[config.mk]
export PLATFORM = ihp-sg13g2
export DESIGN_NAME = bicubic_dot_pipe
export DESIGN_NICKNAME = d
export VERILOG_FILES = /design/src/rtl/bicubic_dot_pipe.sv
export SDC_FILE = /design/constraint.sdc
export NUM_CORES = 1
export LEC_CHECK = 0
export BUFFER_PORTS_ARGS = -buffer_cell sg13g2_buf_2
export CORE_MARGIN = 17
export CORE_UTILIZATION = 45
export CTS_BUF_LIST = sg13g2_buf_8
export CTS_CLUSTER_DIAMETER = 150
export CTS_CLUSTER_SIZE = 5
export DETAILED_ROUTE_END_ITERATION = 10
export GPL_TIMING_DRIVEN = 0
export PLACE_DENSITY = 0.68
export SYNTH_ARGS = -nofsm -noshare
export SYNTH_HDL_FRONTEND = slang
export SYNTH_SLANG_ARGS = --single-unit
[constraint.sdc]
create_clock -name clk -period 5.8 [get_ports clk]
set_clock_uncertainty 0.2 [all_clocks]
set_input_delay 0.58 -clock clk [delete_from_list [all_inputs] [get_ports clk]]
set_output_delay 0.58 -clock clk [all_outputs]
set_load 0.01 [all_outputs]
[src/rtl/bicubic_dot_pipe.sv]
// bicubic_dot_pipe
//   Sign-magnitude dot product of TAPS weight/pixel pairs for bicubic
//   interpolation. Three register stages, globally stalled by a valid/ready
//   handshake on the output.
//
// Ports
//   clk, rst_n   : clock, asynchronous active-low reset
//   in_valid     : input vector valid
//   in_ready     : input accepted this cycle when in_valid is also high
//   weight_vec   : TAPS sign-magnitude weights, tap i at [i*(WW+1) +: WW+1]
//   pixel_vec    : TAPS sign-magnitude pixels,  tap i at [i*(PW+1) +: PW+1]
//   out_valid    : result valid
//   out_ready    : downstream accepts result
//   out_mag      : result magnitude (saturated or wrapped to OW bits)
//   out_sign     : result sign, 1 = negative, never set for a zero result
//   out_ovf      : this result did not fit in OW bits
//   ovf_sticky   : set by any accepted overflowing result
//   clr_ovf      : synchronous clear of ovf_sticky, wins over a new set
module bicubic_dot_pipe #(
  parameter int TAPS   = 4,
  parameter int WW     = 3,
  parameter int PW     = 8,
  parameter int FRAC   = 3,
  parameter int OW     = 8,
  parameter int SAT_EN = 1
) (
  input  logic                   clk,
  input  logic                   rst_n,
  input  logic                   in_valid,
  output logic                   in_ready,
  input  logic [TAPS*(WW+1)-1:0] weight_vec,
  input  logic [TAPS*(PW+1)-1:0] pixel_vec,
  output logic                   out_valid,
  input  logic                   out_ready,
  output logic [OW-1:0]          out_mag,
  output logic                   out_sign,
  output logic                   out_ovf,
  output logic                   ovf_sticky,
  input  logic                   clr_ovf
);

  // Per-tap product magnitude after dropping the weight fraction bits.
  localparam int PRODW = PW + WW - FRAC;
  // One extra bit per adder level plus the sign bit: the sum can never overflow.
  localparam int ACC   = PRODW + $clog2(TAPS) + 1;
  // |sum| zero-extended so overflow and wrap work for any OW vs ACC relation.
  localparam int XW    = ACC + OW;

  // Sign-magnitude tap product, truncated, returned as two's complement.
  // A zero magnitude is always +0 whatever the sign bits say.
  function automatic logic signed [ACC-1:0] tap_product(
    input logic [WW:0] w,
    input logic [PW:0] p
  );
    logic [WW+PW-1:0]       full;
    logic [PRODW-1:0]       mag;
    logic signed [ACC-1:0]  pos;
    full = {{PW{1'b0}}, w[WW-1:0]} * {{WW{1'b0}}, p[PW-1:0]};
    mag  = PRODW'(full >> FRAC);
    pos  = $signed({{(ACC-PRODW){1'b0}}, mag});
    if ((w[WW] ^ p[PW]) && (mag != '0)) return -pos;
    return pos;
  endfunction

  function automatic logic [ACC-1:0] abs_acc(input logic signed [ACC-1:0] v);
    logic signed [ACC-1:0] neg;
    neg = -v;
    return v[ACC-1] ? $unsigned(neg) : $unsigned(v);
  endfunction

  function automatic logic mag_overflow(input logic [ACC-1:0] a);
    logic [XW-1:0] ext;
    ext = {{OW{1'b0}}, a};
    return |(ext >> OW);
  endfunction

  function automatic logic [OW-1:0] sat_mag(input logic [ACC-1:0] a);
    logic [XW-1:0] ext;
    ext = {{OW{1'b0}}, a};
    if (mag_overflow(a) && (SAT_EN != 0)) return {OW{1'b1}};
    return ext[OW-1:0];
  endfunction

  logic                  advance;
  logic                  accept;
  logic                  vld_p0;
  logic                  vld_p1;
  logic signed [ACC-1:0] prod_p0 [TAPS];
  logic signed [ACC-1:0] sum_p1;
  logic signed [ACC-1:0] tree_sum;
  logic [ACC-1:0]        sum_abs;

  // Whole pipe moves together; a held output freezes every stage.
  assign in_ready = ~out_valid | out_ready;
  assign advance  = in_ready;
  assign accept   = in_valid & in_ready;

  // Stage 1: per-tap signed products, captured only on accept
  always_ff @(posedge clk) begin
    if (accept) begin
      for (int i = 0; i < TAPS; i++) begin
        prod_p0[i] <= tap_product(weight_vec[i*(WW+1) +: WW+1],
                                  pixel_vec[i*(PW+1) +: PW+1]);
      end
    end
  end

  always_comb begin
    tree_sum = '0;
    for (int i = 0; i < TAPS; i++) begin
      tree_sum = tree_sum + prod_p0[i];
    end
  end

  // Stage 2: full-width signed sum
  always_ff @(posedge clk) begin
    if (advance && vld_p0) begin
      sum_p1 <= tree_sum;
    end
  end

  assign sum_abs = abs_acc(sum_p1);

  // Stage 3: sign/magnitude, saturation, sticky overflow
  always_ff @(posedge clk or negedge rst_n) begin
    if (!rst_n) begin
      vld_p0     <= 1'b0;
      vld_p1     <= 1'b0;
      out_valid  <= 1'b0;
      out_mag    <= '0;
      out_sign   <= 1'b0;
      out_ovf    <= 1'b0;
      ovf_sticky <= 1'b0;
    end else begin
      if (advance) begin
        vld_p0    <= in_valid;
        vld_p1    <= vld_p0;
        out_valid <= vld_p1;
        if (vld_p1) begin
          out_mag  <= sat_mag(sum_abs);
          out_sign <= sum_p1[ACC-1];
          out_ovf  <= mag_overflow(sum_abs);
        end
      end
      if (clr_ovf) begin
        ovf_sticky <= 1'b0;
      end else if (out_valid && out_ready && out_ovf) begin
        ovf_sticky <= 1'b1;
      end
    end
  end

endmodule

==> results of run 1 <==
## cell families (layout without fill, tap and decap cells)
kind of cell	count (synthesis)	count (layout)	share of synthesized area (%)
AND/OR/NAND/NOR	512	512	31.92
AO/OA/AOI/OAI	287	287	20.91
XOR/XNOR	147	147	15.40
buffers and inverters	136	243	7.519
flip-flops	61	61	21.57
multiplexers	20	20	2.620
other	1	47	0.05240
## power breakdown
group,internal [W],total (W),switching (W)
logic,0.000638,0.00147,0.000829
clock network,0.000214,0.000339,0.000124
registers,0.000793,0.000877,0.0000842
total,0.00165,0.00268,0.00104
## cells in the final DEF, fill, tap and decap left out, drive strengths merged
cell      n
buf     190
nand2   186
o21ai   136
xnor2   107
nor2     73
a21oi    71
dfrbpq   61
inv      53
tiehi    47
nand3    40
xor2     40
nor2b    36
and2     35
a22oi    34
nor3     29
or2      28
a21o     25
nand4    22
nand2b   21
a221oi   21
mux2     20
or3      10
and3      9
nor4      8
nand3b    7
and4      4
or4       4
## through the flow
step                worst slack, ns  hold WS [ns]  total power [W]  instance area (µm²)  utilization [%]
finish                        2.966       0.09700         0.002684                15320            51.55
CTS                           2.989       0.09867         0.002699                15320            51.55
floorplan                     3.242       0.07139         0.002032                14190                -
global placement              2.989       0.07783         0.002297                14610            49.17
detailed placement            2.768       0.09031         0.002352                14900            50.15
global route                  2.654        0.1090         0.002894                15320            51.55
## sequential cells by signal, summed over array words and instances (netlist names)
name and cells:
prod_p0 36, sum_p1 11, out_mag 8, out_ovf 1
out_sign 1, out_valid 1, ovf_sticky 1, vld_p0 1
vld_p1 1
## worst reg2reg max path: stages, from the launching register on
cell and delay (ns):
dfrbpq_1 0.19, buf_8 0.09, o21ai_1 0.09, a221oi_1 0.25
xnor2_1 0.27, o21ai_1 0.20, nand2_2 0.11, a221oi_1 0.29
a21oi_1 0.13, nor3_1 0.11, a221oi_1 0.11, a21oi_2 0.16
mux2_1 0.20, nand3_1 0.04
## layer usage
layer	up-vias	track usage, %	wire length [µm]
Metal1	4263	-	-
Metal2	3418	20.20	14300
Metal3	143	12.49	11190
Metal4	0	0.07005	717
Metal5	-	0	0
## worst max path at each step
stage                         from       endpoint  slack (ns)
floorplan            weight_vec[5]  prod_p0[1][6]        3.24
detailed placement   weight_vec[9]  prod_p0[2][1]        2.77
global route         weight_vec[9]  prod_p0[2][1]        2.65
finish               weight_vec[9]  prod_p0[2][1]        2.97
global placement    weight_vec[10]  prod_p0[2][1]        2.99
CTS                  weight_vec[9]  prod_p0[2][1]        2.99
## layout make-up
class | instances | share of cell area (%)
multi-input cells | 966 | 64.07
flip-flops and latches | 61 | 19.50
inverters | 50 | 1.776
tie cells | 47 | 2.226
clock inverters | 3 | 0.1066
repair buffers | 87 | 4.678
clock buffers | 17 | 2.617
plain buffers | 86 | 5.021
==> metrics.md, run 1 <==
| Metric | Value |
|---|---|
| Slowest cell on crit path | a221oi_1 |
| Grt total ovfl | 0 |
| Failing checks | fanout limit |
| Worst path bufs/invs | 5 |
| Drt wl/cell | 19.90 µm |
| Largest net degree at the start of global routing | 17 |
| Setup violations, final | 0 |
| Hold wc startpoint | ovf_sticky |
| Tap Cells | 0 |
| Critical Path Stages | 15 |
| Area of the multi-input gates | about 9800 µm² |
| Full die area | approximately 44,000 µm² |
| Initial antenna violation count | 0 |
| Top-area cell type share of the netlist area | 21.57% |
| Die X | approximately 210 µm |
| RSZ-0062 raised after global routing | false |
| Worst-Skew Late Latency | around 0.22 ns |
| Top_reg_cell synth | dfrbpq_1 |
| Worst R2R Setup Slack | 3.27 ns |
| Area grow syn2layout | 10.60% |
| Synthesized flop and latch total | 61 |
| Initial core utilization | a little under half |
| H-tree levels | 4 |
| Hold Path Class | reg2reg |
| Crit path largest cell delay | roughly 0.30 ns |
| Worst path most repeated cell | o21ai_1 |
| Max Slew Vio Count | 0 |
| Post-synth cell types | 37 |
| Count leader, synth | nand2_1 |
| Nets | around 1,400 |
| Top delay family on crit path | compound AO/OA/AOI/OAI gates |
| CTS max path bufs | 2 |
| Post-Syn Area per Cell | about 12 µm² |
| Worst EP required | roughly 5.7 ns |
| Max-fanout violation count | 1 |
| Cell Count, Final, Fillers Out | around 1,300 |
| DR DRC count | 0 |
| Startpoint class of the critical path | input port |
| Status | finished with violations |
| Max rail drop VDD | 0.005236 V |
| Initial drt markers | ~380 |
| Sequential area share after synthesis | 21.57% |
| Post-layout minimum cycle time | about 2.8 ns |
| Startpoint of the worst register-to-register path | prod_p0[2][3] |
| Cell Area, Synth | about 14,000 µm² |
| Post-Route WL | 26.21 mm |
| Static Leak | approximately 960 nW |
| WHS Endpoint | ovf_sticky |
| Crit path kind | in2reg |
| ANT nets after route | 0 |
| Synth warn | 1 |
| Die Ht | around 210 µm |
| ANT cells | 0 |
| Pwr dens | between 150 and 200 nW/µm² |
| Slew margin rel. | approximately 87% |
| Worst hold path depth | 2 |
| Vias in the first global route | 7,672 |
| Max_cap viols | 0 |
| TNS Setup | 0 ns |
| Critical path arrival | ~2.7 ns |
| CTS Hold Buffers Added | 0 |
| # resized after CTS | 0 |
| Placed cell count | around 1,300 |
| FF+latch area | approximately 3000 µm² |
| Total track usage | between 7 and 8% |
| Final worst path period share | between 40% and 50% |
| Reg2reg path depth | 13 |
| Port bufs | between 40 and 50 |
| Fmax | about 0.35 GHz |
| Clock Pin Slew Worst Setup and Hold Paths | ~0.03 ns |
| Worst reg2reg path endpoint | sum_p1[9] |
| Core area | a little under 30,000 µm² |
| Synthesized instance count | ~1,200 |
| Worst slew pin tran | approximately 0.33 ns |
| GPL Wtd Cong | between 0.5 and 0.6 |
| Fill count | ~1,800 |
| Cells along the critical path | buf_4 > buf_1 > buf_2 > buf_1 > nand4_1 > o21ai_1 > inv_1 > a221oi_1 > o21ai_1 > a221oi_1 > nor2_1 > a21oi_1 > nand2_1 > xnor2_1 > o21ai_1 |
| Final HPWL DP | roughly 22 mm |
| Inserted Clock Buffers | 17 |
| Worst Path Max Fanout | 8 |
| Clock root buffer | buf_8 |
| I/O pin count | 70 |
| Vias/cell | around 6 |
| Clk sinks | 61 |
| FP Rows | 45 |
| Routed vias | roughly 7,800 |
| Setup Fix Bufs, Post-CTS | 0 |
| Pre-Repair DR Iteration Count | 5 |
| Final hold viol count | 0 |
| Largest area contributor in the netlist | dfrbpq_1 |
| Element type at the critical path end | flip-flop |
| Share of layout cells above drive strength 1 | between 7 and 8% |
| CTS tree | built |
| Global-route wire length before repair | 43.96 mm |
| Post-synth top cells | nand2_1, o21ai_1, xnor2_1, nor2_1, a21oi_1 |
| Largest cells by area after synthesis | dfrbpq_1, xnor2_1, nand2_1, o21ai_1, a21oi_1 |
(Power assumes the default switching activity.)
==> run 2: changes to the inputs <==
--- a/config.mk
+++ b/config.mk
@@ -5,6 +5,7 @@
 export SDC_FILE = /design/constraint.sdc
 export NUM_CORES = 1
 export LEC_CHECK = 0
+export ABC_AREA = 1
 export BUFFER_PORTS_ARGS = -buffer_cell sg13g2_buf_2
 export CORE_MARGIN = 17
 export CORE_UTILIZATION = 45
@@ -13,7 +14,7 @@
 export CTS_CLUSTER_SIZE = 5
 export DETAILED_ROUTE_END_ITERATION = 10
 export GPL_TIMING_DRIVEN = 0
-export PLACE_DENSITY = 0.68
+export PLACE_DENSITY = 0.72
 export SYNTH_ARGS = -nofsm -noshare
 export SYNTH_HDL_FRONTEND = slang
 export SYNTH_SLANG_ARGS = --single-unit
==> constraint.sdc (replaced) <==
create_clock -name clk -period 2.5 [get_ports clk]
set_clock_uncertainty 0.2 [all_clocks]
set_input_delay 0.25 -clock clk [delete_from_list [all_inputs] [get_ports clk]]
set_output_delay 0.25 -clock clk [all_outputs]
set_load 0.01 [all_outputs]
==> metrics.md, run 2 <==
| Metric | Value |
|---|---|
| Routing usage on Metal3 | 11.31% (-1.2 points) |
| Crit path largest cell delay | 0.15 ns (-0.15 ns) |
| Global-route wire length before repair | 32.14 mm (-27%) |
| Final HPWL DP | 16.02 mm (-27%) |
| Commonest non-fill, non-tap cell in the layout | nand2_1 |
| Routed vias | 5,809 (-26%) |
| Clock Pin Slew Worst Setup and Hold Paths | 0.03 ns (about the same) |
| Vias/cell | 5.196 (-13%) |
| Final hold viol count | 0 (unchanged) |
| Die Ht | 192.8 µm (-7.9%) |
| Most frequent cells in the layout | nand2_1, inv_1, xnor2_1, nand3_1, buf_2 |
| Crit path kind | in2reg |
| Initial antenna violation count | 0 (unchanged) |
| Post-Route WL | 19.05 mm (-27%) |
| Metal4 Use GR | 0% (-0.070 points) |
| Worst-Skew Late Latency | 0.22 ns (about the same) |
| Pre-CTS setup slack | -0.2431 ns (-3.011 ns) |
| Critical Path Stages | 18 (+3) |
| FF+latch area | 2988 µm² (unchanged) |
| Worst EP required | 2.40 ns (-3.29 ns) |
| Hold wc startpoint | out_ready |
| Fmax | 0.4275 GHz |
| Critical path arrival | 2.24 ns (-0.49 ns) |
| Count leader, synth | nand2_1 |
| Slew margin rel. | 90.91% (+4.2 points) |
| Worst hold path depth | 3 (+1) |
| Share of layout cells above drive strength 1 | 14.49% (+6.7 points) |
| Drt wl/cell | 17.04 µm (-14%) |
| Area grow syn2layout | 14.21% |
| Largest net degree at the start of global routing | 17 (unchanged) |
| CTS tree | built |
| Startpoint class of the critical path | input port |
| ANT nets after route | 0 (unchanged) |
| Hold Path Class | in2reg |
| Post-synth top cells | nand2_1, inv_1, xnor2_1, nand3_1, dfrbpq_1 |
| Element type at the critical path end | flip-flop |
| Slowest cell on crit path | nand3_1 |
| Pwr dens | 429.2 nW/µm² (+150%) |
| Top-area cell type share of the netlist area | 26.32% (+4.7 points) |
| Max-fanout violation count | 1 (unchanged) |
| Die X | 192.8 µm (-7.9%) |
| Critical Path Source | weight_vec[6] |
| Cell Area, Synth | 11,350 µm² (-18%) |
| Initial core utilization | 46.25% (-0.36 points) |
| Initial drt markers | 253 (-33%) |
| Grt total ovfl | 0 (unchanged) |
| Startpoint of the worst register-to-register path | prod_p0[3][1] |
| Biggest register | prod_p0 |
| Nets | 1,174 (-14%) |
| Cells along the critical path | buf_8 > buf_2 > nand2_2 > xnor2_1 > xnor2_1 > xnor2_1 > o21ai_1 > xnor2_1 > nand2_2 > nand2b_2 > nand2b_2 > a21oi_2 > nand4_1 > buf_4 > buf_2 > nand4_1 > nand3_1 > nand2_2 |
| GR Util Metal2 | 17.89% (-2.3 points) |
| Worst slew pin tran | 0.2280 ns (-0.1049 ns) |
| Full die area | 37,190 µm² (-15%) |
| Max rail drop VDD | 0.02544 V (+390%) |
| Max reg flops | 36 (unchanged) |
| Core area | 24,550 µm² (-17%) |
| Setup violations, final | 0 (unchanged) |
| Global route hottest layer | Metal2 |
| Fill count | 1,546 (-15%) |
| Worst path bufs/invs | 4 (-1) |
| GPL Wtd Cong | 0.5096 (-1.8%) |
| Total track usage | 7.128% (-0.85 points) |
| Synth warn | 1 (unchanged) |
| Static Leak | 770.5 nW (-20%) |
| Largest regs | prod_p0: 36 flops, sum_p1: 11 flops, out_mag: 8 flops |
| Inserted Clock Buffers | 17 (unchanged) |
| Largest cells by area after synthesis | dfrbpq_1, nand2_1, xnor2_1, nand3_1, inv_1 |
| Max Slew Vio Count | 0 (unchanged) |
| Top delay family on crit path | simple AND/OR/NAND/NOR gates |
| Tap Cells | 0 (unchanged) |
| Synthesized instance count | 956 (-18%) |
| Clk sinks | 61 (unchanged) |
| Max_cap viols | 0 (unchanged) |
| Vias in the first global route | 5,892 (-23%) |
| DR DRC count | 0 (unchanged) |
| Worst path most repeated cell | xnor2_1 |
| Post-layout minimum cycle time | approximately 2.3 ns |
| Worst R2R Setup Slack | 0.35 ns (-2.92 ns) |
| H-tree levels | 4 (unchanged) |
| Area of the multi-input gates | 7236 µm² (-26%) |
| CTS max path bufs | 2 (unchanged) |
| Clock root buffer | buf_8 |
| Final worst setup slack | 0.1606 ns (-2.805 ns) |
| Reg2reg path depth | 19 (+6) |
| RSZ-0062 raised after global routing | true |
| FP Rows | 41 (-8.9%) |
| Worst Path Max Fanout | 8 (unchanged) |
| Post-Syn Area per Cell | 11.88 µm² (-0.20%) |
| Failing checks | fanout limit |
| Largest area contributor in the netlist | dfrbpq_1 |
| Post-synth cell types | 29 (-22%) |
| Sequential area share after synthesis | 26.32% (+4.7 points) |
| Port bufs | 57 (+21%) |
| Pre-Repair DR Iteration Count | 5 (unchanged) |
| Util after Layout | 52.82% (+1.3 points) |
| ANT cells | 0 (unchanged) |
| Top_reg_cell synth | dfrbpq_1 |
| Final worst path period share | 93.58% |
| Status | finished with violations |
| I/O pin count | 70 (unchanged) |
| Synthesized flop and latch total | 61 (unchanged) |
==> run 2: cell count changes after synthesis, moves of 18 or more <==
cell      previous run  this run
nand3_1             40        75
or2_1               28         1
inv_1               50       124
nor2_1              72        46
o21ai_1            136        31
nand2_1            184       221
a21o_1              25         0
mux2_1              20         2
buf_1               62        12
a221oi_1            21         0
nand2_2              2        35
nor3_1              25         2
and2_1              35         2
==> run 2: final timing paths <==
kind,to
max,prod_p0[1][2]
max reg2reg,sum_p1[9]
min,ovf_sticky
min reg2reg,out_mag[2]
min in group asynchronous,out_mag[1]
max in group asynchronous,out_mag[0]
==> run 2: timing repair <==
action / CTS / global route
pin swaps: 1 / 19
hold buffers: 1 / 0
endpoints found under the hold margin: 1 / 0
setup endpoints to repair: 2 / 19
setup buffers: 1 / 13
resized for setup: 0 / 14
==> run 2: report_power, final <==
part / internal (W) / switching (W)
clock: 0.000496 / 0.000276
sequential: 0.00181 / 0.000167
combinational: 0.00128 / 0.00154
==> run 2: cell families (layout without fill, tap and decap cells) <==
kind of cell	count (synthesis)	after routing	synth area share (%)
AND/OR/NAND/NOR	474	474	34.87
other	1	47	0.06392
AO/OA/AOI/OAI	118	118	10.19
buffers and inverters	159	275	10.21
flip-flops	61	61	26.32
XOR/XNOR	141	141	18.03
multiplexers	2	2	0.3196
==> run 2: metal layers <==
layer   wire [µm]  vias to the layer above
Metal1          -                     3337
Metal3       7923                       67
Metal2      10760                     2403
Metal4        340                        2
Metal5         24                        -
==> run 2: final cells by class <==
cell class,instances,share of cell area [%]
Sequential cell,61,23.04
Clock buffer,17,3.092
Inverter,127,5.373
Tie cell,47,2.630
Clock inverter,3,0.1259
Buffer,32,3.568
Multi-Input combinational cell,735,55.80
Timing Repair Buffer,96,6.366
==> run 2: worst reg2reg max path, stage by stage (launching register included) <==
cell      delay (ns)
dfrbpq_1        0.21
xnor2_1         0.14
xnor2_1         0.14
nor2_1          0.10
inv_1           0.05
nand3_1         0.05
nand3_1         0.16
o21ai_1         0.17
nand2_1         0.07
nand2_1         0.06
nand2_1         0.05
nand2_1         0.05
nand2_1         0.05
nand2_1         0.06
nand2_1         0.07
nand2_1         0.07
nand4_1         0.12
nand3_1         0.06
nand3_1         0.08
o21ai_1         0.05
==> run 2: metrics by stage <==
stage / hold slack [ns] / power [W] / std cells / area (µm²) / TNS (ns)
floorplan: 0.07138 / 0.004238 / 1002 / 11690 / 0
global placement: 0.07986 / 0.004679 / 1059 / 12210 / 0
detailed placement: 0.08796 / 0.004787 / 1083 / 12380 / -2.538
CTS: 0.008572 / 0.005583 / 1105 / 12820 / 0
global route: 0.02008 / 0.006056 / 1118 / 12970 / -0.06444
finish: 0.02368 / 0.005566 / 1118 / 12970 / 0
